The PDK used here is IHP SG13G2 with a modified .lib file: the timing, capacitance and power values were changed, while the .lef, .gds and wire RC files are unchanged. All results below are for the modified .lib, and differ from what the original PDK gives.

<file path="src/rtl/pipe_ctrl_pkg.sv">
// pipe_ctrl_pkg: address width, controller state encoding and timer sizing for pipe_ctrl.
package pipe_ctrl_pkg;
    localparam int ADDR_W = 32;
    localparam int PIPE_ST_W = 3;
    typedef enum logic [PIPE_ST_W-1:0] {
        PIPE_ST_INIT,
        PIPE_ST_RUN,
        PIPE_ST_FLUSH,
        PIPE_ST_MEM_WAIT,
        PIPE_ST_HALT
    } pipe_st_e;
    // One timer serves INIT, FLUSH and MEM_WAIT, so it is sized for the longest of the three.
    function automatic int cnt_width(input int a, input int b, input int c);
        int m;
        m = (a > b) ? a : b;
        m = (m > c) ? m : c;
        return $clog2(m + 1);
    endfunction
endpackage

</file>
<file path="src/rtl/pipe_ctrl_cnt.sv">
// pipe_ctrl_cnt: loadable down-counter with zero flag; counts down every cycle and parks at zero.
module pipe_ctrl_cnt #(
    parameter int W = 8
) (
    input  logic         clk,
    input  logic         i_load,
    input  logic [W-1:0] i_val,
    output logic         o_zero
);
    logic [W-1:0] r_cnt;
    assign o_zero = (r_cnt == '0);
    always_ff @(posedge clk) begin
        if (i_load) r_cnt <= i_val;
        else if (!o_zero) r_cnt <= r_cnt - 1'b1;
    end
endmodule

</file>
<file path="src/rtl/pipe_ctrl.sv">
// pipe_ctrl: pipeline hazard/sequencing controller (init, flush, memory wait watchdog, halt).
// Optional performance counters enabled by defining PIPE_CTRL_PERF_CNT_EN.
module pipe_ctrl import pipe_ctrl_pkg::*; #(
    parameter int                RESET_CYCLES = 4,
    parameter int                FLUSH_CYCLES = 1,
    parameter int                MEM_TIMEOUT  = 255,
    parameter logic [ADDR_W-1:0] RESET_PC     = '0
) (
    input  logic              clk,
    input  logic              clr,
    input  logic              i_mem_hazard,
    input  logic              i_branch_taken,
    input  logic [ADDR_W-1:0] i_branch_target,
    input  logic              i_if_busy,
    input  logic              i_me_busy,
    input  logic              i_halt,
    output logic              o_if_stall,
    output logic              o_id_stall,
    output logic              o_ex_stall,
    output logic              o_me_stall,
    output logic              o_id_clr,
    output logic              o_ex_clr,
    output logic              o_me_clr,
    output logic              o_wb_clr,
    output logic              o_pc_load,
    output logic [ADDR_W-1:0] o_pc_target,
    output logic              o_rf_reset_n,
    output logic              o_halted,
    output logic              o_error
`ifdef PIPE_CTRL_PERF_CNT_EN
    ,
    output logic [31:0]       o_cnt_cycles,
    output logic [31:0]       o_cnt_load_stall,
    output logic [31:0]       o_cnt_flush,
    output logic [31:0]       o_cnt_mem_wait
`endif
);
    localparam int CNT_W = cnt_width(RESET_CYCLES, FLUSH_CYCLES, MEM_TIMEOUT);
    pipe_st_e         r_state, w_next;
    logic             r_error, w_timeout, w_load, w_zero;
    logic [CNT_W-1:0] w_val;

    pipe_ctrl_cnt #(.W(CNT_W)) u_cnt (
        .clk    (clk),
        .i_load (w_load),
        .i_val  (w_val),
        .o_zero (w_zero)
    );

    assign o_pc_target = (r_state == PIPE_ST_INIT) ? RESET_PC : i_branch_target;
    assign o_halted    = (r_state == PIPE_ST_HALT);
    assign o_error     = r_error | w_timeout;

    always_comb begin
        {o_if_stall, o_id_stall, o_ex_stall, o_me_stall} = '0;
        {o_id_clr, o_ex_clr, o_me_clr, o_wb_clr} = '0;
        o_pc_load = 1'b0;
        o_rf_reset_n = 1'b1;
        w_timeout = 1'b0;
        w_next = r_state;
        w_load = 1'b0;
        w_val = CNT_W'(MEM_TIMEOUT - 1);
        case (r_state)
            PIPE_ST_INIT: begin
                {o_id_clr, o_ex_clr, o_me_clr, o_wb_clr} = '1;
                o_rf_reset_n = w_zero;
                o_pc_load = w_zero;
                if (w_zero) w_next = PIPE_ST_RUN;
            end
            PIPE_ST_RUN: begin
                if (i_halt) begin
                    {o_if_stall, o_id_stall, o_ex_stall, o_me_stall} = '1;
                    w_next = PIPE_ST_HALT;
                end else if (i_me_busy) begin
                    {o_if_stall, o_id_stall, o_ex_stall, o_me_stall} = '1;
                    o_wb_clr = 1'b1;
                    w_load = 1'b1;
                    w_next = PIPE_ST_MEM_WAIT;
                end else if (i_branch_taken) begin
                    // Younger instructions are squashed, so hazard/fetch-busy are irrelevant here.
                    o_pc_load = 1'b1;
                    o_id_clr = 1'b1;
                    o_ex_clr = 1'b1;
                    if (FLUSH_CYCLES > 0) begin
                        w_load = 1'b1;
                        w_val = CNT_W'(FLUSH_CYCLES - 1);
                        w_next = PIPE_ST_FLUSH;
                    end
                end else if (i_mem_hazard) begin
                    o_if_stall = 1'b1;
                    o_id_stall = 1'b1;
                    o_ex_clr = 1'b1;
                end else if (i_if_busy) begin
                    o_if_stall = 1'b1;
                    o_id_clr = 1'b1;
                end
            end
            PIPE_ST_FLUSH: begin
                if (i_me_busy) begin
                    {o_if_stall, o_id_stall, o_ex_stall, o_me_stall} = '1;
                    o_wb_clr = 1'b1;
                    w_load = 1'b1;
                    w_next = PIPE_ST_MEM_WAIT;
                end else begin
                    o_id_clr = 1'b1;
                    if (w_zero) w_next = PIPE_ST_RUN;
                end
            end
            PIPE_ST_MEM_WAIT: begin
                if (!i_me_busy) w_next = PIPE_ST_RUN;
                else begin
                    {o_if_stall, o_id_stall, o_ex_stall, o_me_stall} = '1;
                    o_wb_clr = 1'b1;
                    if (w_zero) begin
                        w_timeout = 1'b1;
                        w_next = PIPE_ST_HALT;
                    end
                end
            end
            PIPE_ST_HALT: {o_if_stall, o_id_stall, o_ex_stall, o_me_stall} = '1;
            default: w_next = PIPE_ST_INIT;
        endcase
        if (clr) begin
            w_load = 1'b1;
            w_val = CNT_W'(RESET_CYCLES - 1);
        end
    end

    always_ff @(posedge clk) begin
        if (clr) begin
            r_state <= PIPE_ST_INIT;
            r_error <= 1'b0;
        end else begin
            r_state <= w_next;
            r_error <= r_error | w_timeout;
        end
    end

`ifdef PIPE_CTRL_PERF_CNT_EN
    logic w_active, w_redirect, w_load_stall, w_wait;
    assign w_active     = r_state inside {PIPE_ST_RUN, PIPE_ST_FLUSH, PIPE_ST_MEM_WAIT};
    assign w_redirect   = (r_state == PIPE_ST_RUN) && o_pc_load;
    // In RUN, an ID stall without an ME stall can only come from a load-use hazard.
    assign w_load_stall = (r_state == PIPE_ST_RUN) && o_id_stall && !o_me_stall;
    assign w_wait       = (r_state == PIPE_ST_MEM_WAIT);
    always_ff @(posedge clk) begin
        if (clr) begin
            o_cnt_cycles <= '0;
            o_cnt_load_stall <= '0;
            o_cnt_flush <= '0;
            o_cnt_mem_wait <= '0;
        end else begin
            o_cnt_cycles <= o_cnt_cycles + 32'(w_active && (o_cnt_cycles != '1));
            o_cnt_load_stall <= o_cnt_load_stall + 32'(w_load_stall && (o_cnt_load_stall != '1));
            o_cnt_flush <= o_cnt_flush + 32'(w_redirect && (o_cnt_flush != '1));
            o_cnt_mem_wait <= o_cnt_mem_wait + 32'(w_wait && (o_cnt_mem_wait != '1));
        end
    end
`endif
endmodule

</file>
<file path="config.mk">
export PLATFORM = ihp-sg13g2
export DESIGN_NAME = pipe_ctrl
export DESIGN_NICKNAME = d
export VERILOG_FILES = /design/src/rtl/pipe_ctrl_pkg.sv /design/src/rtl/pipe_ctrl_cnt.sv /design/src/rtl/pipe_ctrl.sv
export SDC_FILE = /design/constraint.sdc
export NUM_CORES = 1
export LEC_CHECK = 0
export ABC_AREA = 1
export BUFFER_PORTS_ARGS = -buffer_cell sg13g2_buf_2
export CORE_AREA = 24 24 88 91
export CTS_CLUSTER_DIAMETER = 40
export DETAILED_ROUTE_END_ITERATION = 16
export DIE_AREA = 0 0 112 115
export GPL_TIMING_DRIVEN = 1
export LIB_FILES = /design/modified/sg13g2_stdcell_typ_1p20V_25C.lib
export MAX_ROUTING_LAYER = Metal4
export PLACE_DENSITY = 0.83
export SLEW_MARGIN = 20
export SYNTH_ARGS = -nofsm -noshare
export SYNTH_HDL_FRONTEND = slang
export SYNTH_SLANG_ARGS = --single-unit
</file>
<file path="constraint.sdc">
create_clock -name clk -period 2.15 [get_ports clk]
set_input_delay 0.1075 -clock clk [delete_from_list [all_inputs] [get_ports clk]]
set_output_delay 0.1075 -clock clk [all_outputs]
set_load 0.02 [all_outputs]
</file>
<file path="ihp-sg13g2_excerpts/config.mk">
# Excerpt of ihp-sg13g2/config.mk
# A value set with ?= is a default, which the design's own settings replace.
export DONT_USE_CELLS += \
sg13g2_lgcp_1 \
sg13g2_sighold \
sg13g2_slgcp_1 \
sg13g2_dfrbp_2
export IO_PLACER_V ?= Metal2
export IO_PLACER_H ?= Metal3
export MIN_ROUTING_LAYER    ?= Metal2
export MAX_ROUTING_LAYER    ?= Metal5
</file>
<file path="ihp-sg13g2_excerpts/tech.lef">
# Excerpt of ihp-sg13g2/lef/sg13g2_tech.lef
LAYER Metal2
  TYPE ROUTING ;
  DIRECTION VERTICAL ;
  PITCH 0.48 ;
  WIDTH 0.20 ;
END Metal2
LAYER Metal3
  TYPE ROUTING ;
  DIRECTION HORIZONTAL ;
  PITCH 0.42 ;
  WIDTH 0.20 ;
END Metal3
LAYER Metal4
  TYPE ROUTING ;
  DIRECTION VERTICAL ;
  PITCH 0.48 ;
  WIDTH 0.20 ;
END Metal4
LAYER Metal5
  TYPE ROUTING ;
  DIRECTION HORIZONTAL ;
  PITCH 0.42 ;
  WIDTH 0.20 ;
END Metal5
# Excerpt of ihp-sg13g2/lef/sg13g2_stdcell.lef
SITE CoreSite
  CLASS CORE ;
  SIZE 0.48 BY 3.78 ;
END CoreSite
</file>
<file path="ihp-sg13g2_excerpts/setRC.tcl">
# Excerpt of ihp-sg13g2/setRC.tcl
# kohm/um and pF/um, for estimates until the routed wires are extracted.
set_layer_rc -layer Metal2 -resistance 2.53519E-03 -capacitance 1.69121E-04
set_layer_rc -layer Metal3 -resistance 1.54329E-03 -capacitance 1.82832E-04
set_layer_rc -layer Metal4 -resistance 6.31424E-04 -capacitance 1.66454E-04
set_layer_rc -layer Metal5 -resistance 6.84051E-04 -capacitance 8.57431E-05
set_wire_rc -signal -resistance 2.07259E-03 -capacitance 1.73072E-04
set_wire_rc -clock -resistance 2.48603E-03 -capacitance 1.44812E-04
</file>
<file path="ihp-sg13g2_excerpts/modified/cells.lib">
/* Modified .lib (not the original IHP SG13G2 values) */
/* An excerpt, not the whole library; the values are the modified ones that the flow read. It holds,
   for a selection of cell families, the type with the most instances after synthesis of the first
   run. Some cells of the worst setup path after synthesis of the first run are included. Some of
   that path's arcs have their delay table, with only the index points near the path's slews and
   loads. Of an arc's conditions, only those that set its delay on the path are kept. Further tables
   are examples, with their first few index points only. Everything else is left out. */
/* /design/modified/sg13g2_stdcell_typ_1p20V_25C.lib (modified) */
library (sg13g2_stdcell_typ_1p20V_25C) {
  delay_model : table_lookup;
  capacitive_load_unit (1,pf);
  leakage_power_unit : "1pW";
  time_unit : "1ns";
  voltage_unit : "1V";
  input_threshold_pct_fall : 50;
  input_threshold_pct_rise : 50;
  nom_voltage : 1.2;
  output_threshold_pct_fall : 50;
  output_threshold_pct_rise : 50;
  slew_lower_threshold_pct_fall : 20;
  slew_lower_threshold_pct_rise : 20;
  slew_upper_threshold_pct_fall : 80;
  slew_upper_threshold_pct_rise : 80;
  power_lut_template (POWER_7x7ds1) {
    variable_1 : input_transition_time;
    variable_2 : total_output_net_capacitance;
  }
  lu_table_template (TIMING_DELAY_7x7ds1) {
    variable_1 : input_net_transition;
    variable_2 : total_output_net_capacitance;
  }
  power_lut_template (passive_POWER_7x1ds1) {
    variable_1 : input_transition_time;
  }
  cell (sg13g2_a21oi_1) {
    area : 9.072;
    cell_leakage_power : 108.753;
    pin (Y) {
      direction : "output";
      function : "!((A1*A2)+B1)";
    }
    pin (A1) {
      direction : "input";
      capacitance : 0.00213988;
    }
    pin (A2) {
      direction : "input";
      capacitance : 0.00216514;
    }
    pin (B1) {
      direction : "input";
      capacitance : 0.00204359;
    }
  }
  cell (sg13g2_a21oi_2) {
    area : 14.5152;
    pin (Y) {
      direction : "output";
      function : "!((A1*A2)+B1)";
      timing () {
        related_pin : "B1";
        timing_sense : negative_unate;
        timing_type : combinational;
        when : "(A1 * !A2)";
        cell_rise (TIMING_DELAY_7x7ds1) {
          index_1 ("0.0186, 0.0966");
          index_2 ("0.001, 0.0468");
          values ( \
            "0.0377872, 0.166566", \
            "0.062091, 0.199688" \
          );
        }
      }
    }
    pin (A1) {
      direction : "input";
      capacitance : 0.00412726;
    }
    pin (A2) {
      direction : "input";
      capacitance : 0.004317;
    }
    pin (B1) {
      direction : "input";
      capacitance : 0.00400448;
    }
  }
  cell (sg13g2_buf_1) {
    area : 7.2576;
    cell_leakage_power : 101.492;
    pin (X) {
      direction : "output";
      function : "A";
      timing () {
        related_pin : "A";
        timing_sense : positive_unate;
        timing_type : combinational;
        cell_rise (TIMING_DELAY_7x7ds1) {
          index_1 ("0.0186, 0.0966");
          index_2 ("0.001, 0.0234");
          values ( \
            "0.0472159, 0.109549", \
            "0.0788256, 0.141767" \
          );
        }
      }
    }
    pin (A) {
      direction : "input";
      capacitance : 0.00187861;
    }
  }
  cell (sg13g2_dfrbpq_1) {
    area : 48.9888;
    cell_leakage_power : 393.097;
    pin (Q) {
      direction : "output";
      function : "IQ";
      timing () {
        related_pin : "CLK";
        timing_sense : non_unate;
        timing_type : rising_edge;
        cell_rise (TIMING_DELAY_7x7ds1) {
          index_1 ("0.0186, 0.0966");
          index_2 ("0.001, 0.0234");
          values ( \
            "0.131302, 0.186107", \
            "0.162862, 0.21815" \
          );
        }
      }
    }
    pin (CLK) {
      direction : "input";
      capacitance : 0.00199417;
      internal_power () {
        rise_power (passive_POWER_7x1ds1) {
          index_1 ("0.0186, 0.0966");
          values ( \
            "0.00684902, 0.00660951" \
          );
        }
      }
    }
    pin (D) {
      direction : "input";
      capacitance : 0.00102213;
    }
    pin (RESET_B) {
      direction : "input";
      capacitance : 0.0036624;
    }
    ff (IQ,IQN) {
      clear : "RESET_B'";
      clocked_on : "CLK";
      next_state : "D";
    }
  }
  cell (sg13g2_inv_1) {
    area : 5.4432;
    cell_leakage_power : 80.0141;
    pin (Y) {
      direction : "output";
      function : "!(A)";
    }
    pin (A) {
      direction : "input";
      capacitance : 0.00206456;
    }
  }
  cell (sg13g2_inv_4) {
    area : 10.8864;
    pin (Y) {
      direction : "output";
      function : "!(A)";
      timing () {
        related_pin : "A";
        timing_sense : negative_unate;
        timing_type : combinational;
        cell_rise (TIMING_DELAY_7x7ds1) {
          index_1 ("0.0186, 0.0966");
          index_2 ("0.001, 0.0936");
          values ( \
            "0.0137022, 0.0692159", \
            "0.0254741, 0.103996" \
          );
        }
      }
    }
    pin (A) {
      direction : "input";
      capacitance : 0.00807919;
    }
  }
  cell (sg13g2_nand2_1) {
    area : 7.2576;
    cell_leakage_power : 87.7452;
    pin (Y) {
      direction : "output";
      function : "!(A*B)";
      internal_power () {
        related_pin : "B";
        rise_power (POWER_7x7ds1) {
          index_1 ("0.0186, 0.0966, 0.174");
          index_2 ("0.001, 0.0234");
          values ( \
            "0.00126598, 0.00136173", \
            "0.00116697, 0.00127338", \
            "0.00124248, 0.00123336" \
          );
        }
      }
    }
    pin (A) {
      direction : "input";
      capacitance : 0.00285707;
    }
    pin (B) {
      direction : "input";
      capacitance : 0.00294834;
    }
  }
  cell (sg13g2_nand3_1) {
    area : 9.072;
    pin (Y) {
      direction : "output";
      function : "!(A*B*C)";
      timing () {
        related_pin : "A";
        timing_sense : negative_unate;
        timing_type : combinational;
        cell_fall (TIMING_DELAY_7x7ds1) {
          index_1 ("0.0186, 0.0966");
          index_2 ("0.001, 0.0234");
          values ( \
            "0.0412938, 0.169428", \
            "0.0652554, 0.204056" \
          );
        }
      }
    }
    pin (A) {
      direction : "input";
      capacitance : 0.00285097;
    }
    pin (B) {
      direction : "input";
      capacitance : 0.0029794;
    }
    pin (C) {
      direction : "input";
      capacitance : 0.00294938;
    }
  }
  cell (sg13g2_nor2b_1) {
    area : 9.072;
    cell_leakage_power : 95.0883;
    pin (Y) {
      direction : "output";
      function : "!(A+!B_N)";
      internal_power () {
        related_pin : "B_N";
        rise_power (POWER_7x7ds1) {
          index_1 ("0.0186, 0.0966, 0.174");
          index_2 ("0.001, 0.0234, 0.039");
          values ( \
            "0.00502072, 0.00521318, 0.00519944", \
            "0.00490607, 0.00515243, 0.00526023", \
            "0.0048677, 0.00509397, 0.00510183" \
          );
        }
      }
    }
    pin (A) {
      direction : "input";
      capacitance : 0.00251419;
    }
    pin (B_N) {
      direction : "input";
      capacitance : 0.0019487;
    }
  }
  cell (sg13g2_nor3_2) {
    area : 16.3296;
    pin (Y) {
      direction : "output";
      function : "!(A+B+C)";
      timing () {
        related_pin : "C";
        timing_sense : negative_unate;
        timing_type : combinational;
        cell_fall (TIMING_DELAY_7x7ds1) {
          index_1 ("0.0186, 0.0966, 0.174");
          index_2 ("0.001, 0.0468");
          values ( \
            "0.02082, 0.0712869", \
            "0.041221, 0.115388", \
            "0.0516711, 0.148387" \
          );
        }
      }
    }
    pin (A) {
      direction : "input";
      capacitance : 0.00495333;
    }
    pin (B) {
      direction : "input";
      capacitance : 0.00494655;
    }
    pin (C) {
      direction : "input";
      capacitance : 0.00479179;
    }
  }
  cell (sg13g2_o21ai_1) {
    area : 9.072;
    cell_leakage_power : 91.1808;
    pin (Y) {
      direction : "output";
      function : "!((A1+A2)*B1)";
      timing () {
        related_pin : "A1";
        timing_sense : negative_unate;
        timing_type : combinational;
        cell_rise (TIMING_DELAY_7x7ds1) {
          index_1 ("0.0186, 0.0966");
          index_2 ("0.001, 0.0234");
          values ( \
            "0.0715204, 0.239281", \
            "0.102023, 0.273954" \
          );
        }
      }
    }
    pin (A1) {
      direction : "input";
      capacitance : 0.00236009;
    }
    pin (A2) {
      direction : "input";
      capacitance : 0.00233842;
    }
    pin (B1) {
      direction : "input";
      capacitance : 0.00224674;
    }
  }
  cell (sg13g2_tiehi) {
    area : 7.2576;
    cell_leakage_power : 53.4208;
    pin (L_HI) {
      direction : "output";
      function : "1";
    }
  }
  cell (sg13g2_xnor2_1) {
    area : 14.5152;
    cell_leakage_power : 251.249;
    pin (Y) {
      direction : "output";
      function : "!(A^B)";
      timing () {
        related_pin : "A";
        timing_sense : non_unate;
        timing_type : combinational;
        cell_rise (TIMING_DELAY_7x7ds1) {
          index_1 ("0.0186, 0.0966, 0.174");
          index_2 ("0.001, 0.0234");
          values ( \
            "0.0630995, 0.216241", \
            "0.0950478, 0.253556", \
            "0.114895, 0.285786" \
          );
        }
      }
    }
    pin (A) {
      direction : "input";
      capacitance : 0.0053407;
    }
    pin (B) {
      direction : "input";
      capacitance : 0.00483389;
    }
  }
}
</file>
# results with the modified .lib
======== Word level (Yosys, flattened, before mapping) ========
Index checks and enable logic that the tools add are counted.
storage, ports and cells
  register bits ........................... 12
  input port bits ......................... 39
  output and inout port bits .............. 44
  word-level logic and storage cells ...... 72
operators by class
  add/subtract/negate cells ............... 1
  equal/unequal tests ..................... 7
  muxes and demuxes ....................... 55
  bitwise logic cells ..................... 2
  reductions and logical operators ........ 4
operators with widths
  operator               count
  $mux W8                7
  $mux W32               1
  $mux W1                31
  $mux W3                7
  $pmux W1 S3            5
  $pmux W3 S5            1
  $logic_not A8 Y1       1
  $sub A8 B1 Y8 const B  1
  $eq A3 B2 Y1 const B   2
  $pmux W1 S2            3
  $ne A4 B4 Y1 const B   1
  $eq A3 B1 Y1 const B   1
  $eq A3 B3 Y1 const B   1
  $logic_not A3 Y1       1
  $ne A3 B2 Y1 const B   1
  $reduce_and A3 Y1      1
  $ne A2 B1 Y1 const B   1
  $reduce_or A2 Y1       1
  $not A1 Y1             1
  $or A1 B1 Y1           1

======== Depth between registers and ports, before layout ========
Gate-level depths: netlist of the first run.
  depth in word-level cells ............... 6
  depth in mapped cells ................... 9
  mapped depth without buffers ............ 9

======== By module ========
Synthesis of the first run repeated with hierarchy kept, for this count alone.
unflattened totals
  cells, all modules ...................... 178
  area, all modules ....................... 1,955.9 um2
by module, submodules not included
  module         instances  cells each  area an instance (um2)  sequential area each (um2)
  pipe_ctrl      1          113         1,132.2                 196.0
  pipe_ctrl_cnt  1          65          823.7                   391.9

======== Worst setup path after synthesis of the first run ========
Ideal clock, no wire load.
  kind .................................... register to register
  start point ............................. register r_state[0]
  end point ............................... register u_cnt.r_cnt[4]
  library setup time ...................... 0.098 ns
  data arrival time ....................... 0.775 ns
  required time ........................... 2.052 ns
  slack ................................... 1.277 ns
  cell stages (with the launch flop) ...... 10
  path buffers ............................ 0
  period minus slack after synthesis ...... 0.873 ns
  path through ............................ dfrbpq_1 inv_4 nor3_2 nand2_2 a21oi_2 nor3_2 inv_4 nand3_1 nor2b_1 nor2_2
on the way
  cells in the longest elaborated chain, start to end .. 4
  elaborated cells between the ends (all ways) .. 8
  classes of those cells .................. eq/ne: 3; mux: 5
ends and longest elaborated chain
  element                                                   line                 source
  start, declared                                           pipe_ctrl.sv:39      pipe_st_e r_state, w_next;
  start signal, assigned                                    pipe_ctrl.sv:134     r_state <= w_next;
  $eq A3 B2 Y1 or $eq A3 B1 Y1 (tied branches)              pipe_ctrl.sv:63      case (r_state)
  $pmux W1 S2 or $mux W8 (tied branches)                    pipe_ctrl.sv:63
  $mux W1 or $mux W8 (tied branches)                        pipe_ctrl.sv:123     if (clr) begin
  $ne A2 B1 Y1 (no source line) or $mux W8 (tied branches)  -
  end signal, assigned                                      pipe_ctrl_cnt.sv:13  if (i_load) r_cnt <= i_val;
  end signal, assigned                                      pipe_ctrl_cnt.sv:14  else if (!o_zero) r_cnt <= r_cnt - 1'b1;
  end, declared                                             pipe_ctrl_cnt.sv:10  logic [W-1:0] r_cnt;
Several ways; a longest one is shown, not always the timed one.
A chain may end at the register's enable or synchronous reset.

======== Worst setup path after layout of the first run ========
  start point ............................. register r_state[0]
  end point ............................... output port o_pc_target[17]
on the way
  cells in the longest elaborated chain, start to end .. 2
ends and longest elaborated chain
  element           line             source
  $logic_not A3 Y1  pipe_ctrl.sv:50  assign o_pc_target = (r_state == PIPE_ST_INIT) ? RESET_PC : i_branch_target;
  $mux W32          pipe_ctrl.sv:50
  end, declared     pipe_ctrl.sv:26  output logic [ADDR_W-1:0] o_pc_target,
Every way passes these cells.

======== The excerpt's cells in the synthesized netlist of the first run ========
instances and area
  cell              count  area (um2)
  nor2b_1           35     317.5
  nand2_1           21     152.4
  a21oi_1           15     136.1
  inv_1             15     81.6
  dfrbpq_1          12     587.9
  nand3_1           9      81.6
  o21ai_1           6      54.4
  nor3_2            4      65.3
  buf_1             4      29.0
  a21oi_2           2      29.0
  inv_4             2      21.8
  xnor2_1           1      14.5
  tiehi             1      7.3
  other types (11)  26     255.8
  all cells         153    1,834.4

======== Cell delays on the worst setup path before layout of the first run ========
Ideal clock, no wire load.
start of the path
  kind .................................... register to register
  clock arrival at the launching flip-flop .. 0.0000 ns
arcs
  cell      timing arc  transitions  input slew (ns)  load (pF)  arc delay (ns)  output arrival (ns)
  dfrbpq_1  CLK->Q      rise->rise   0.0000           0.0158     0.1599          0.1599
  inv_4     A->Y        rise->fall   0.0622           0.0126     0.0280          0.1879
  nor3_2    C->Y        fall->rise   0.0190           0.0186     0.1198          0.3076
  nand2_2   A->Y        rise->fall   0.1444           0.0085     0.0736          0.3813
  a21oi_2   B1->Y       fall->rise   0.0550           0.0049     0.0606          0.4419
  nor3_2    C->Y        rise->fall   0.0492           0.0260     0.0615          0.5034
  inv_4     A->Y        fall->rise   0.0571           0.0118     0.0274          0.5308
  nand3_1   A->Y        rise->fall   0.0218           0.0127     0.1095          0.6403
  nor2b_1   B_N->Y      fall->fall   0.1203           0.0047     0.1024          0.7427
  nor2_2    B->Y        fall->rise   0.0299           0.0010     0.0324          0.7751
end of the path
  data arrival time ....................... 0.7751 ns
  required time ........................... 2.0519 ns
  slack ................................... 1.2768 ns

# results with the modified .lib
==> results of run 1 <==
-- how the worst max path moves through the flow --
stage                     cells after the start               to       start
final                                         8  o_pc_target[17]  r_state[0]
after global routing                          8  o_pc_target[17]  r_state[0]
after CTS                                     8  o_pc_target[25]  r_state[0]
after detailed placement                      8  o_pc_target[25]  r_state[0]
after global placement                        8  o_pc_target[17]  r_state[0]
after floorplan                               9   u_cnt.r_cnt[4]  r_state[0]
-- cell usage after synthesis --
cell type   n  area [um^2]
nor2_2      5        54.43
xnor2_1     1        14.52
nor3_2      4        65.32
nand3_1     9        81.65
nand2_2     2        21.77
a21oi_2     2        29.03
a21oi_1    15        136.1
inv_8       1        18.14
tiehi       1        7.258
nand2_1    21        152.4
o21ai_1     6        54.43
dfrbpq_1   12        587.9
nor3_1      1        9.072
inv_2       1        7.258
nor2b_1    35        317.5
a21o_1      2        25.40
nor2_1      9        65.32
inv_1      15        81.65
nand3b_1    1        12.70
nor2b_2     1        12.70
nand2b_1    2        18.14
buf_1       4        29.03
nand4_1     1        10.89
inv_4       2        21.77
-- final cells by class --
| cell class | count | area (um^2) | share of cell area [%] |
|---|---|---|---|
| clock buffers | 3 | 27.22 | 1.011 |
| inverters | 19 | 128.8 | 4.784 |
| multi-input cells | 117 | 1081 | 40.16 |
| flip-flops and latches | 12 | 587.9 | 21.83 |
| tie cells | 12 | 87.09 | 3.235 |
| repair buffers | 87 | 780.2 | 28.98 |
-- per-layer routing --
| metal | track usage [%] | routed length [um] |
|---|---|---|
| Metal5 | - | 0 |
| Metal4 | 0 | 75 |
| Metal3 | 10.21 | 2678 |
| Metal2 | 15.06 | 2786 |
-- stage by stage --
step	power, W	util [%]	cells
2_1_floorplan	0.0007851	-	164
3_3_place_gp	0.001091	64.97	247
3_5_place_dp	0.001104	64.97	247
4_1_cts	0.001161	65.63	250
5_1_grt	0.001255	65.63	250
6_report	0.001143	65.63	250
-- state kept, by name, indices dropped and copies added (netlist names) --
register / flops
r_error: 1
u_cnt.r_cnt: 8
r_state: 3
-- logic make-up after synthesis --
logic type / after synthesis / synth area share (%)
AND/OR/NAND/NOR: 91 / 44.81
AO/OA/AOI/OAI: 25 / 13.35
buffers and inverters: 23 / 8.605
flip-flops: 12 / 32.05
XOR/XNOR: 1 / 0.7913
other: 1 / 0.3956
-- where the power goes --
group	internal [W]	switching [W]
Combinational	0.000255	0.000579
Sequential	0.000233	0.0000241
Clock	0.0000169	0.0000353
Total	0.000505	0.000638
-- critical path, delay by kind of cell, from the launching register on --
kind | cells | cell delay [ps]
buffers and inverters | 5 | 610
AND/OR/NAND/NOR | 3 | 240
flip-flops | 1 | 180
==> out/qor.txt, run 1 <==
Fillers -> 228
Relative slew slack -> 90.73%
Worst R2R Setup Slack -> 1120 ps
Final ANT Viol Nets -> 0
# Max-Cap Violations -> 0
Placed inst area -> 2665 um^2
Period utilization -> 59.58%
Die X -> 112 um
Final instance area -> 2693 um^2
Fraction of final layout cells with drive strength greater than 1 -> 41.20%
Hold path start -> clr
CTS Buf Count -> 3
HPWL after DPL -> 5.018 mm
First-pass GRT wire length -> 8.416 mm
DRC Markers -> 0
Synthesized area -> 1834 um^2
Reg-to-Reg End -> r_state[2]
I/O pin cnt -> 83
Yosys cell types -> 24
Clk root buf -> buf_2
Worst Path Arrival -> 1170 ps
Post-layout min period -> 1281 ps
Max incr delay on CP -> 180 ps
Critical path capture point type -> output port
Ant diodes -> 0
Worst slew pin tran -> 232.5 ps
Skew-Pair Late Insertion Delay -> 150 ps
Post-synthesis register bit count -> 12
Post-layout worst setup margin -> 869.0 ps
Setup violators final -> 0
IO buf count -> 82
Initial antenna violation count -> 0
Die Area -> 12880 um^2
Smallest hold slack -> 84.45 ps
Clock sinks -> 12
Pleak -> 95.57 nW
Syn Inst Count -> 153
Drt total wl -> 5.539 mm
Hold path cells -> 2
Core ar. -> 4102 um^2
Post-CTS Setup Bufs -> 0
Fin Setup TNS -> 0 ps
Number of slew-limit violations in the final report -> 0
Clk buf depth -> 2
RSZ-0062 raised after global routing -> no
Part of the Yosys area used for sequential elements -> 32.05%
Row cnt -> 17
TritonCTS clock tree -> built
Max Fanout on Critical Path -> 8
Min-delay worst type -> input port to flop
Gp weighted congestion -> 0.7676
Reg-to-reg startpoint -> u_cnt.r_cnt[0]
Initial Util -> 44.71%
Net count reported at finish -> 291
Cts hold-fix bufs -> 0
Most used cell, CP -> buf_1
CP Launch Type -> flop
Height of the chip -> 115 um
Worst R2R Path Depth -> 7
Max-fanout violation count -> 0
Synth warnings -> 1
Status -> complete, no violations
Clk_skew -> 2.552 ps
DRT Pass-1 Iters -> 4
Via density -> 4.708
Clk slew on worst S/H paths -> 50 ps
DRT iter0 DRCs -> 61
WL per Instance -> 22.16 um
Commonest non-fill, non-tap cell in the layout -> buf_2
VDD IR-drop max -> 3659 uV
Vias in the first global route -> 1255
Worst path slowest cell -> dfrbpq_1
Congestion Overflow GR -> 0
PD cells -> 424.4 nW/um^2
Gates resized, CTS repair -> 0
Tapcell Cnt -> 0
FMAX -> 780.6 MHz
CTS HTree Levels -> 1
Final Hold Fails -> 0
Total track usage -> 8.618%
Routed vias -> 1177
Average size of a mapped cell -> 11.99 um^2
Placement Setup Slack -> 1043 ps
Critical path class -> flop to output port
Layout area overhead -> 46.79%
Crit path cell chain -> nor2_1 > nand2_1 > inv_1 > buf_1 > buf_1 > buf_1 > nor2b_1 > buf_2
Hold EP -> r_state[0]
Largest net degree at the start of global routing -> 9
Most frequent cells in the layout -> 85 x buf_2, 35 x nor2b_1, 21 x nand2_1, 15 x inv_1, 15 x a21oi_1
Critical Path RT -> 2040 ps
No activity file was read; power rests on OpenSTA's default activity.
==> run 2: changes to the inputs <==
--- a/config.mk
+++ b/config.mk
@@ -5,16 +5,16 @@
 export SDC_FILE = /design/constraint.sdc
 export NUM_CORES = 1
 export LEC_CHECK = 0
-export ABC_AREA = 1
+export ABC_AREA = 0
 export BUFFER_PORTS_ARGS = -buffer_cell sg13g2_buf_2
-export CORE_AREA = 24 24 88 91
+export CORE_AREA = 24 24 92 95
 export CTS_CLUSTER_DIAMETER = 40
 export DETAILED_ROUTE_END_ITERATION = 16
-export DIE_AREA = 0 0 112 115
+export DIE_AREA = 0 0 116 119
 export GPL_TIMING_DRIVEN = 1
 export LIB_FILES = /design/modified/sg13g2_stdcell_typ_1p20V_25C.lib
 export MAX_ROUTING_LAYER = Metal4
-export PLACE_DENSITY = 0.83
+export PLACE_DENSITY = 0.79
 export SLEW_MARGIN = 20
 export SYNTH_ARGS = -nofsm -noshare
 export SYNTH_HDL_FRONTEND = slang
==> constraint.sdc (replaced) <==
create_clock -name clk -period 1.2 [get_ports clk]
set_input_delay 0.06 -clock clk [delete_from_list [all_inputs] [get_ports clk]]
set_output_delay 0.06 -clock clk [all_outputs]
set_load 0.02 [all_outputs]
# results with the modified .lib
==> run 2 against run 1 <==
  * Wire length increased by 19%
  * Register-to-register slack got worse by 900 ps
  * Clock skew is 2.3 ps lower
  * Highest routed layer unchanged
  * Critical path depth fell by 2
  * Die area up 7.2%
  * Cell count up 2.8%
  * Clock power up 87%
  * Flip-flop and latch count unchanged
  * Largest power group unchanged
  * First-iteration DRC count rose by 80%
==> out/qor.txt, run 2 <==
Critical Path RT -> 1140 ps (-900 ps)
Synth top area share -> 29.27% (-2.8 points)
Layout area overhead -> 42.01%
IO buf count -> 82 (unchanged)
Sw Share -> 42.30% (-14 points)
Average size of a mapped cell -> 12.71 um^2 (+6.0%)
Synthesized area -> 2009 um^2 (+9.5%)
Ant diodes -> 0 (unchanged)
Net count reported at finish -> 298 (+2.4%)
Number of slew-limit violations in the final report -> 0 (unchanged)
Max reg flops -> 8 (unchanged)
Setup crit end -> o_pc_load
Drt total wl -> 6.583 mm (+19%)
Post-synthesis register bit count -> 12 (unchanged)
Smallest hold slack -> 41.15 ps (-43.29 ps)
Prevailing post-synth register cell -> dfrbpq_1
Clk root buf -> buf_2
Pleak -> 111.3 nW (+16%)
DRT iter0 DRCs -> 110 (+80%)
Biggest register -> u_cnt.r_cnt
Part of the Yosys area used for sequential elements -> 29.27% (-2.8 points)
Gates resized, CTS repair -> 0 (unchanged)
First-pass GRT wire length -> 9.748 mm (+16%)
Height of the chip -> 119 um (+3.5%)
DRT Pass-1 Iters -> 4 (unchanged)
PD cells -> 357.0 nW/um^2 (-16%)
Count leader, synth -> nor2b_1
Critical path capture point type -> output port
Via density -> 5.560 (+18%)
Final non-filler cell total -> 257 (+2.8%)
HPWL after DPL -> 5.727 mm (+14%)
Setup violators final -> 0 (unchanged)
Status -> complete, no violations
Comb power frac -> 52.6% (-20 points)
Vias in the first global route -> 1347 (+7.3%)
# Max-Cap Violations -> 0 (unchanged)
Cts hold-fix bufs -> 0 (unchanged)
Clk_skew -> 0.2735 ps (-2.278 ps)
Max Fanout on Critical Path -> 8 (unchanged)
Max-fanout violation count -> 0 (unchanged)
Synth top cells by count -> 38 x nor2b_1, 13 x o21ai_1, 12 x dfrbpq_1
Die X -> 116 um (+3.6%)
Switching power of the nets -> 0.0004307 W (-32%)
CTS HTree Levels -> 1 (unchanged)
Post-CTS Setup Bufs -> 0 (unchanged)
Area contributors post-synth -> dfrbpq_1 29%, nor2b_1 17%, o21ai_1 5.9%
FF+latch area -> 587.9 um^2 (unchanged)
Int Pwr -> 0.0005874 W (+16%)
Inst Count DP -> 254 (+2.8%)
Tapcell Cnt -> 0 (unchanged)
CTS Buf Count -> 3 (unchanged)
Post-layout min period -> 1080 ps
Clk slew on worst S/H paths -> 50 ps (about the same)
FMAX -> 926.2 MHz
Commonest non-fill, non-tap cell in the layout -> buf_2
Core ar. -> 4605 um^2 (+12%)
I/O pin cnt -> 83 (unchanged)
Worst slew pin tran -> 178.3 ps (-54.18 ps)
Final Hold Fails -> 0 (unchanged)
Worst Path Arrival -> 1020 ps (-150 ps)
Worst R2R Setup Slack -> 220 ps (-900 ps)
Relative slew slack -> 92.89% (+2.2 points)
Worst R2R Path Depth -> 4 (-3)
CP Launch Type -> flop
Initial Util -> 43.62% (-1.1 points)
Largest net degree at the start of global routing -> 9 (unchanged)
Fillers -> 274 (+20%)
DRC Markers -> 0 (unchanged)
Synth area leader -> dfrbpq_1
Gp weighted congestion -> 0.7824 (+1.9%)
Register share of total power -> 37.7% (+15 points)
Yosys cell types -> 30 (+25%)
Total track usage -> 9.031% (+0.41 points)
Congestion Overflow GR -> 0 (unchanged)
Fraction of final layout cells with drive strength greater than 1 -> 36.58% (-4.6 points)
CP Launch Point -> r_state[1]
Period utilization -> 89.97%
Final ANT Viol Nets -> 0 (unchanged)
Final Core Density -> 61.94% (-3.7 points)
Clock network power share -> 9.6% (+5.0 points)
Row cnt -> 18 (+1)
Routed vias -> 1429 (+21%)
Reg-to-Reg End -> r_error
Clock sinks -> 12 (unchanged)
VDD IR-drop max -> 2524 uV (-31%)
Critical path class -> flop to output port
Initial antenna violation count -> 0 (unchanged)
Skew-Pair Late Insertion Delay -> 150 ps (about the same)
Most frequent cells in the layout -> 85 x buf_2, 38 x nor2b_1, 13 x o21ai_1, 12 x dfrbpq_1, 12 x tiehi
Area occupied by multi-input gates -> 1294 um^2 (+20%)
Syn Inst Count -> 158 (+3.3%)
WL per Instance -> 25.61 um (+16%)
Min-delay worst type -> input port to flop
Clk buf depth -> 2 (unchanged)
Synth warnings -> 1 (unchanged)
TritonCTS clock tree -> built
Top Registers -> u_cnt.r_cnt: 8 flops, r_state: 3 flops, r_error: 1 flops
Die Area -> 13800 um^2 (+7.2%)
Reg-to-reg startpoint -> u_cnt.r_cnt[3]
==> run 2: changes by cell type after synthesis, sizes merged, moves of 4 or more <==
| cell | before | now |
|---|---|---|
| nand2 | 23 | 9 |
| inv | 19 | 6 |
| and2 | 0 | 9 |
| a21oi | 17 | 10 |
| nand3 | 9 | 2 |
| o21ai | 6 | 13 |
| nand2b | 2 | 7 |
| a21o | 2 | 6 |
| buf | 4 | 8 |
==> run 2: power groups by stage <==
stage	Sequential (W)	Combinational, W	Clock [W]
finish	0.000384	0.000536	0.0000979
global placement	0.000388	0.000528	0
floorplan	0.000379	0.000346	0
CTS	0.000383	0.000536	0.000106
global route	0.000388	0.000586	0.000118
detailed placement	0.000389	0.000530	0
==> run 2: layer usage <==
metal | track usage (%) | share of wire [%] | routed length [um] | vias up
Metal5 | - | 0 | 0 | -
Metal4 | 0 | 4.5 | 299 | 0
Metal3 | 10.14 | 45 | 2969 | 60
Metal2 | 16.55 | 50 | 3314 | 639
Metal1 | - | - | - | 730
==> run 2: how the worst min path moves through the flow <==
stage,cells past startpoint,startpoint,end
6_report,2,clr,r_state[2]
5_1_grt,2,clr,r_state[2]
4_1_cts,2,clr,r_state[2]
3_5_place_dp,2,clr,r_state[2]
3_3_place_gp,2,clr,r_state[2]
2_1_floorplan,1,clr,r_state[2]
==> run 2: cell type report <==
type	instances	share of cell area (%)
Multi-Input combinational cell	131	45.36
Inverter	6	1.145
Timing Repair Buffer	93	28.88
Tie cell	12	3.053
Clock buffer	3	0.9542
Sequential cell	12	20.61
==> run 2: cells by family (layout without fill, tap and decap cells) <==
group / after synthesis / count (layout) / share of synthesized area [%]
mux: 3 / 3 / 2.801
flops: 12 / 12 / 29.27
other cells: 1 / 12 / 0.3614
simple gates: 93 / 93 / 43.54
buf+inv: 14 / 102 / 6.053
compound gates: 35 / 35 / 17.97
==> run 2: worst max-delay path, stage by stage (launching register included) <==
cell	delay (ps)
dfrbpq_1	200
buf_1	110
nor3_2	120
and2_2	160
and2_1	120
a21o_1	70
buf_2	100
==> run 2: stage by stage <==
step | worst slack (ps) | power (W) | TNS [ps] | instance area, um^2
2_1_floorplan | 275.7 | 0.0007249 | 0 | 2088
4_1_cts | 117.3 | 0.001026 | 0 | 2850
6_report | 120.4 | 0.001018 | 0 | 2852
5_1_grt | -1.017 | 0.001093 | -1.017 | 2852
3_5_place_dp | 263.9 | 0.0009191 | 0 | 2823
3_3_place_gp | 298.6 | 0.0009160 | 0 | 2823
==> run 3: changes to the inputs <==
--- a/config.mk
+++ b/config.mk
@@ -7,14 +7,15 @@
 export LEC_CHECK = 0
 export ABC_AREA = 0
 export BUFFER_PORTS_ARGS = -buffer_cell sg13g2_buf_2
-export CORE_AREA = 24 24 92 95
+export CORE_AREA = 18 18 86 89
 export CTS_CLUSTER_DIAMETER = 40
 export DETAILED_ROUTE_END_ITERATION = 16
-export DIE_AREA = 0 0 116 119
+export DIE_AREA = 0 0 104 107
 export GPL_TIMING_DRIVEN = 1
 export LIB_FILES = /design/modified/sg13g2_stdcell_typ_1p20V_25C.lib
 export MAX_ROUTING_LAYER = Metal4
 export PLACE_DENSITY = 0.79
+export SETUP_SLACK_MARGIN = 0.15
 export SLEW_MARGIN = 20
 export SYNTH_ARGS = -nofsm -noshare
 export SYNTH_HDL_FRONTEND = slang
# results with the modified .lib
==> run 3 against run 2 <==
  * Utilization rose by 5.1 points
  * Cell area rose by 8.2%
  * Clock-buffer cell count did not move
  * Non-clock buffer count rose by 27
  * Critical path depth fell by 2
  * Highest routed layer unchanged
  * Maximum frequency rose by 4.8%
  * Register-to-register slack barely moved
  * Via count rose by 6.6%
  * Die area fell by 19%
  * First-iteration DRC count fell by 43%
==> out/qor.txt, run 3 (synthesis results as in run 2) <==
Most frequent cells in the layout -> 89 x buf_2, 38 x nor2b_1, 32 x buf_1, 13 x o21ai_1, 12 x tiehi
Ant diodes -> 0 (unchanged)
Max Fanout on Critical Path -> 5 (-3)
Critical Path RT -> 1140 ps (about the same)
Status -> complete, no violations
Max-fanout violation count -> 0 (unchanged)
Clk slew on worst S/H paths -> 60 ps (about the same)
Initial antenna violation count -> 0 (unchanged)
Via density -> 5.363 (-3.6%)
Clk_skew -> 5.716 ps (+5.443 ps)
Height of the chip -> 107 um (-10%)
CTS HTree Levels -> 1 (unchanged)
Congestion Overflow GR -> 0 (unchanged)
Top Family by Delay on Critical Path -> simple AND/OR/NAND/NOR gates
Max incr delay on CP -> 250 ps (+50 ps)
IO buf count -> 82 (unchanged)
Critical path class -> flop to output port
Drt total wl -> 6.419 mm (-2.5%)
Die X -> 104 um (-10%)
WP depth -> 4 (-2)
RSZ-0062 raised after global routing -> no
Hold path cells -> 2 (unchanged)
Worst Path Arrival -> 970 ps (-50 ps)
Number of slew-limit violations in the final report -> 0 (unchanged)
DRT Pass-1 Iters -> 4 (unchanged)
Fin Setup TNS -> 0 ps (unchanged)
Commonest non-fill, non-tap cell in the layout -> buf_2
Initial Util -> 43.62% (unchanged)
Final non-filler cell total -> 284 (+11%)
Crit path cell chain -> nor4_2 > and3_2 > a21o_1 > buf_8
WL per Instance -> 22.60 um (-12%)
Worst R2R Path Depth -> 5 (+1)
HPWL after DPL -> 5.022 mm (-12%)
Die Area -> 11130 um^2 (-19%)
Clk root buf -> buf_2
CTS Buf Count -> 3 (unchanged)
Clk buf depth -> 2 (unchanged)
Row cnt -> 18 (unchanged)
Net count reported at finish -> 325 (+9.1%)
Final Hold Fails -> 0 (unchanged)
DRC Markers -> 0 (unchanged)
TritonCTS clock tree -> built
PD cells -> 348.9 nW/um^2 (-2.2%)
Final ANT Viol Nets -> 0 (unchanged)
Layout area overhead -> 53.66%
Inst Count DP -> 255 (+0.39%)
Vias in the first global route -> 1363 (+1.2%)
Max reg flops -> 8 (unchanged)
DRT iter0 DRCs -> 63 (-43%)
CP Launch Type -> flop
Skew-Pair Late Insertion Delay -> 160 ps (about the same)
Number of buffer and inverter stages on the critical path -> 1 (-1)
Clock sinks -> 12 (unchanged)
Relative slew slack -> 93.72% (+0.83 points)
Fraction of final layout cells with drive strength greater than 1 -> 36.62% (+0.044 points)
Gp weighted congestion -> 0.6405 (-18%)
FMAX -> 970.7 MHz (+4.8%)
Min-delay worst type -> input port to flop
Critical path capture point type -> output port
Total track usage -> 10.43% (+1.4 points)
Period utilization -> 85.85% (-4.1 points)
VDD IR-drop max -> 3570 uV (+41%)
Largest net degree at the start of global routing -> 9 (unchanged)
Post-layout min period -> 1030 ps (-49.47 ps)
Setup violators final -> 0 (unchanged)
Worst slew pin tran -> 157.5 ps (-20.79 ps)
First-pass GRT wire length -> 9.007 mm (-7.6%)
Biggest register -> u_cnt.r_cnt
Pleak -> 102.8 nW (-7.6%)
# Max-Cap Violations -> 0 (unchanged)
Tapcell Cnt -> 0 (unchanged)
Worst path slowest cell -> and3_2
I/O pin cnt -> 83 (unchanged)
Routed vias -> 1523 (+6.6%)
Core ar. -> 4605 um^2 (unchanged)
Top Registers -> u_cnt.r_cnt: 8 flops, r_state: 3 flops, r_error: 1 flops
[run 3: what timing repair did]
action | CTS | global route
hold endpoints to repair | 0 | 0
gates resized for setup | 2 | 10
endpoints found under the setup margin | 23 | 33
setup buffers | 4 | 22
pin swaps | 3 | 5
hold buffers | 0 | 0
[run 3: path summary, 6_finish.rpt]
kind                       start    endpoint  slack (ps)
hold / removal               clr  r_state[2]          20
hold reg to reg          r_error     r_error         330
setup reg to reg  u_cnt.r_cnt[4]  r_state[0]         220
setup / recovery  u_cnt.r_cnt[4]   o_pc_load         170
[run 3: metal layers]
| layer | track usage [%] | vias to the layer above | wire, um |
|---|---|---|---|
| Metal3 | 10.59 | 54 | 2701 |
| Metal4 | 0 | 0 | 322 |
| Metal1 | - | 784 | - |
| Metal2 | 20.64 | 685 | 3395 |
| Metal5 | - | - | 0 |
[run 3: report_power, final]
| part | switching (W) | internal, W |
|---|---|---|
| clock network | 0.0000727 | 0.0000304 |
| logic | 0.000355 | 0.000234 |
| registers | 0.0000239 | 0.000361 |
| total | 0.000451 | 0.000626 |
[run 3: worst reg2reg max path, stage delays in order, from the launching register on]
cell and delay (ps):
dfrbpq_2 170, nor4_2 180, buf_1 110, nand3_1 100, mux2_1 170, a221oi_1 140
[run 3: layout make-up]
type                    count  area [um^2]
repair buffers            120         1051
clock buffers               3        27.22
inverters                   6        32.66
multi-input cells         131         1292
tie cells                  12        87.09
flip-flops and latches     12        596.9
fillers                   257         1519
[run 3: through the flow]
step                      hold slack [ps]  worst slack, ps  utilization [%]  area, um^2  total power, W
final                               17.68            169.8            67.02        3086        0.001077
after global routing                11.15            96.63            67.02        3086        0.001158
after CTS                           20.61            145.6            62.81        2892        0.001025
after detailed placement            188.0            271.2            61.51        2832       0.0009126
after global placement              189.1            288.9            61.51        2832       0.0009082
after floorplan                     104.8            275.7                -        2088       0.0007249
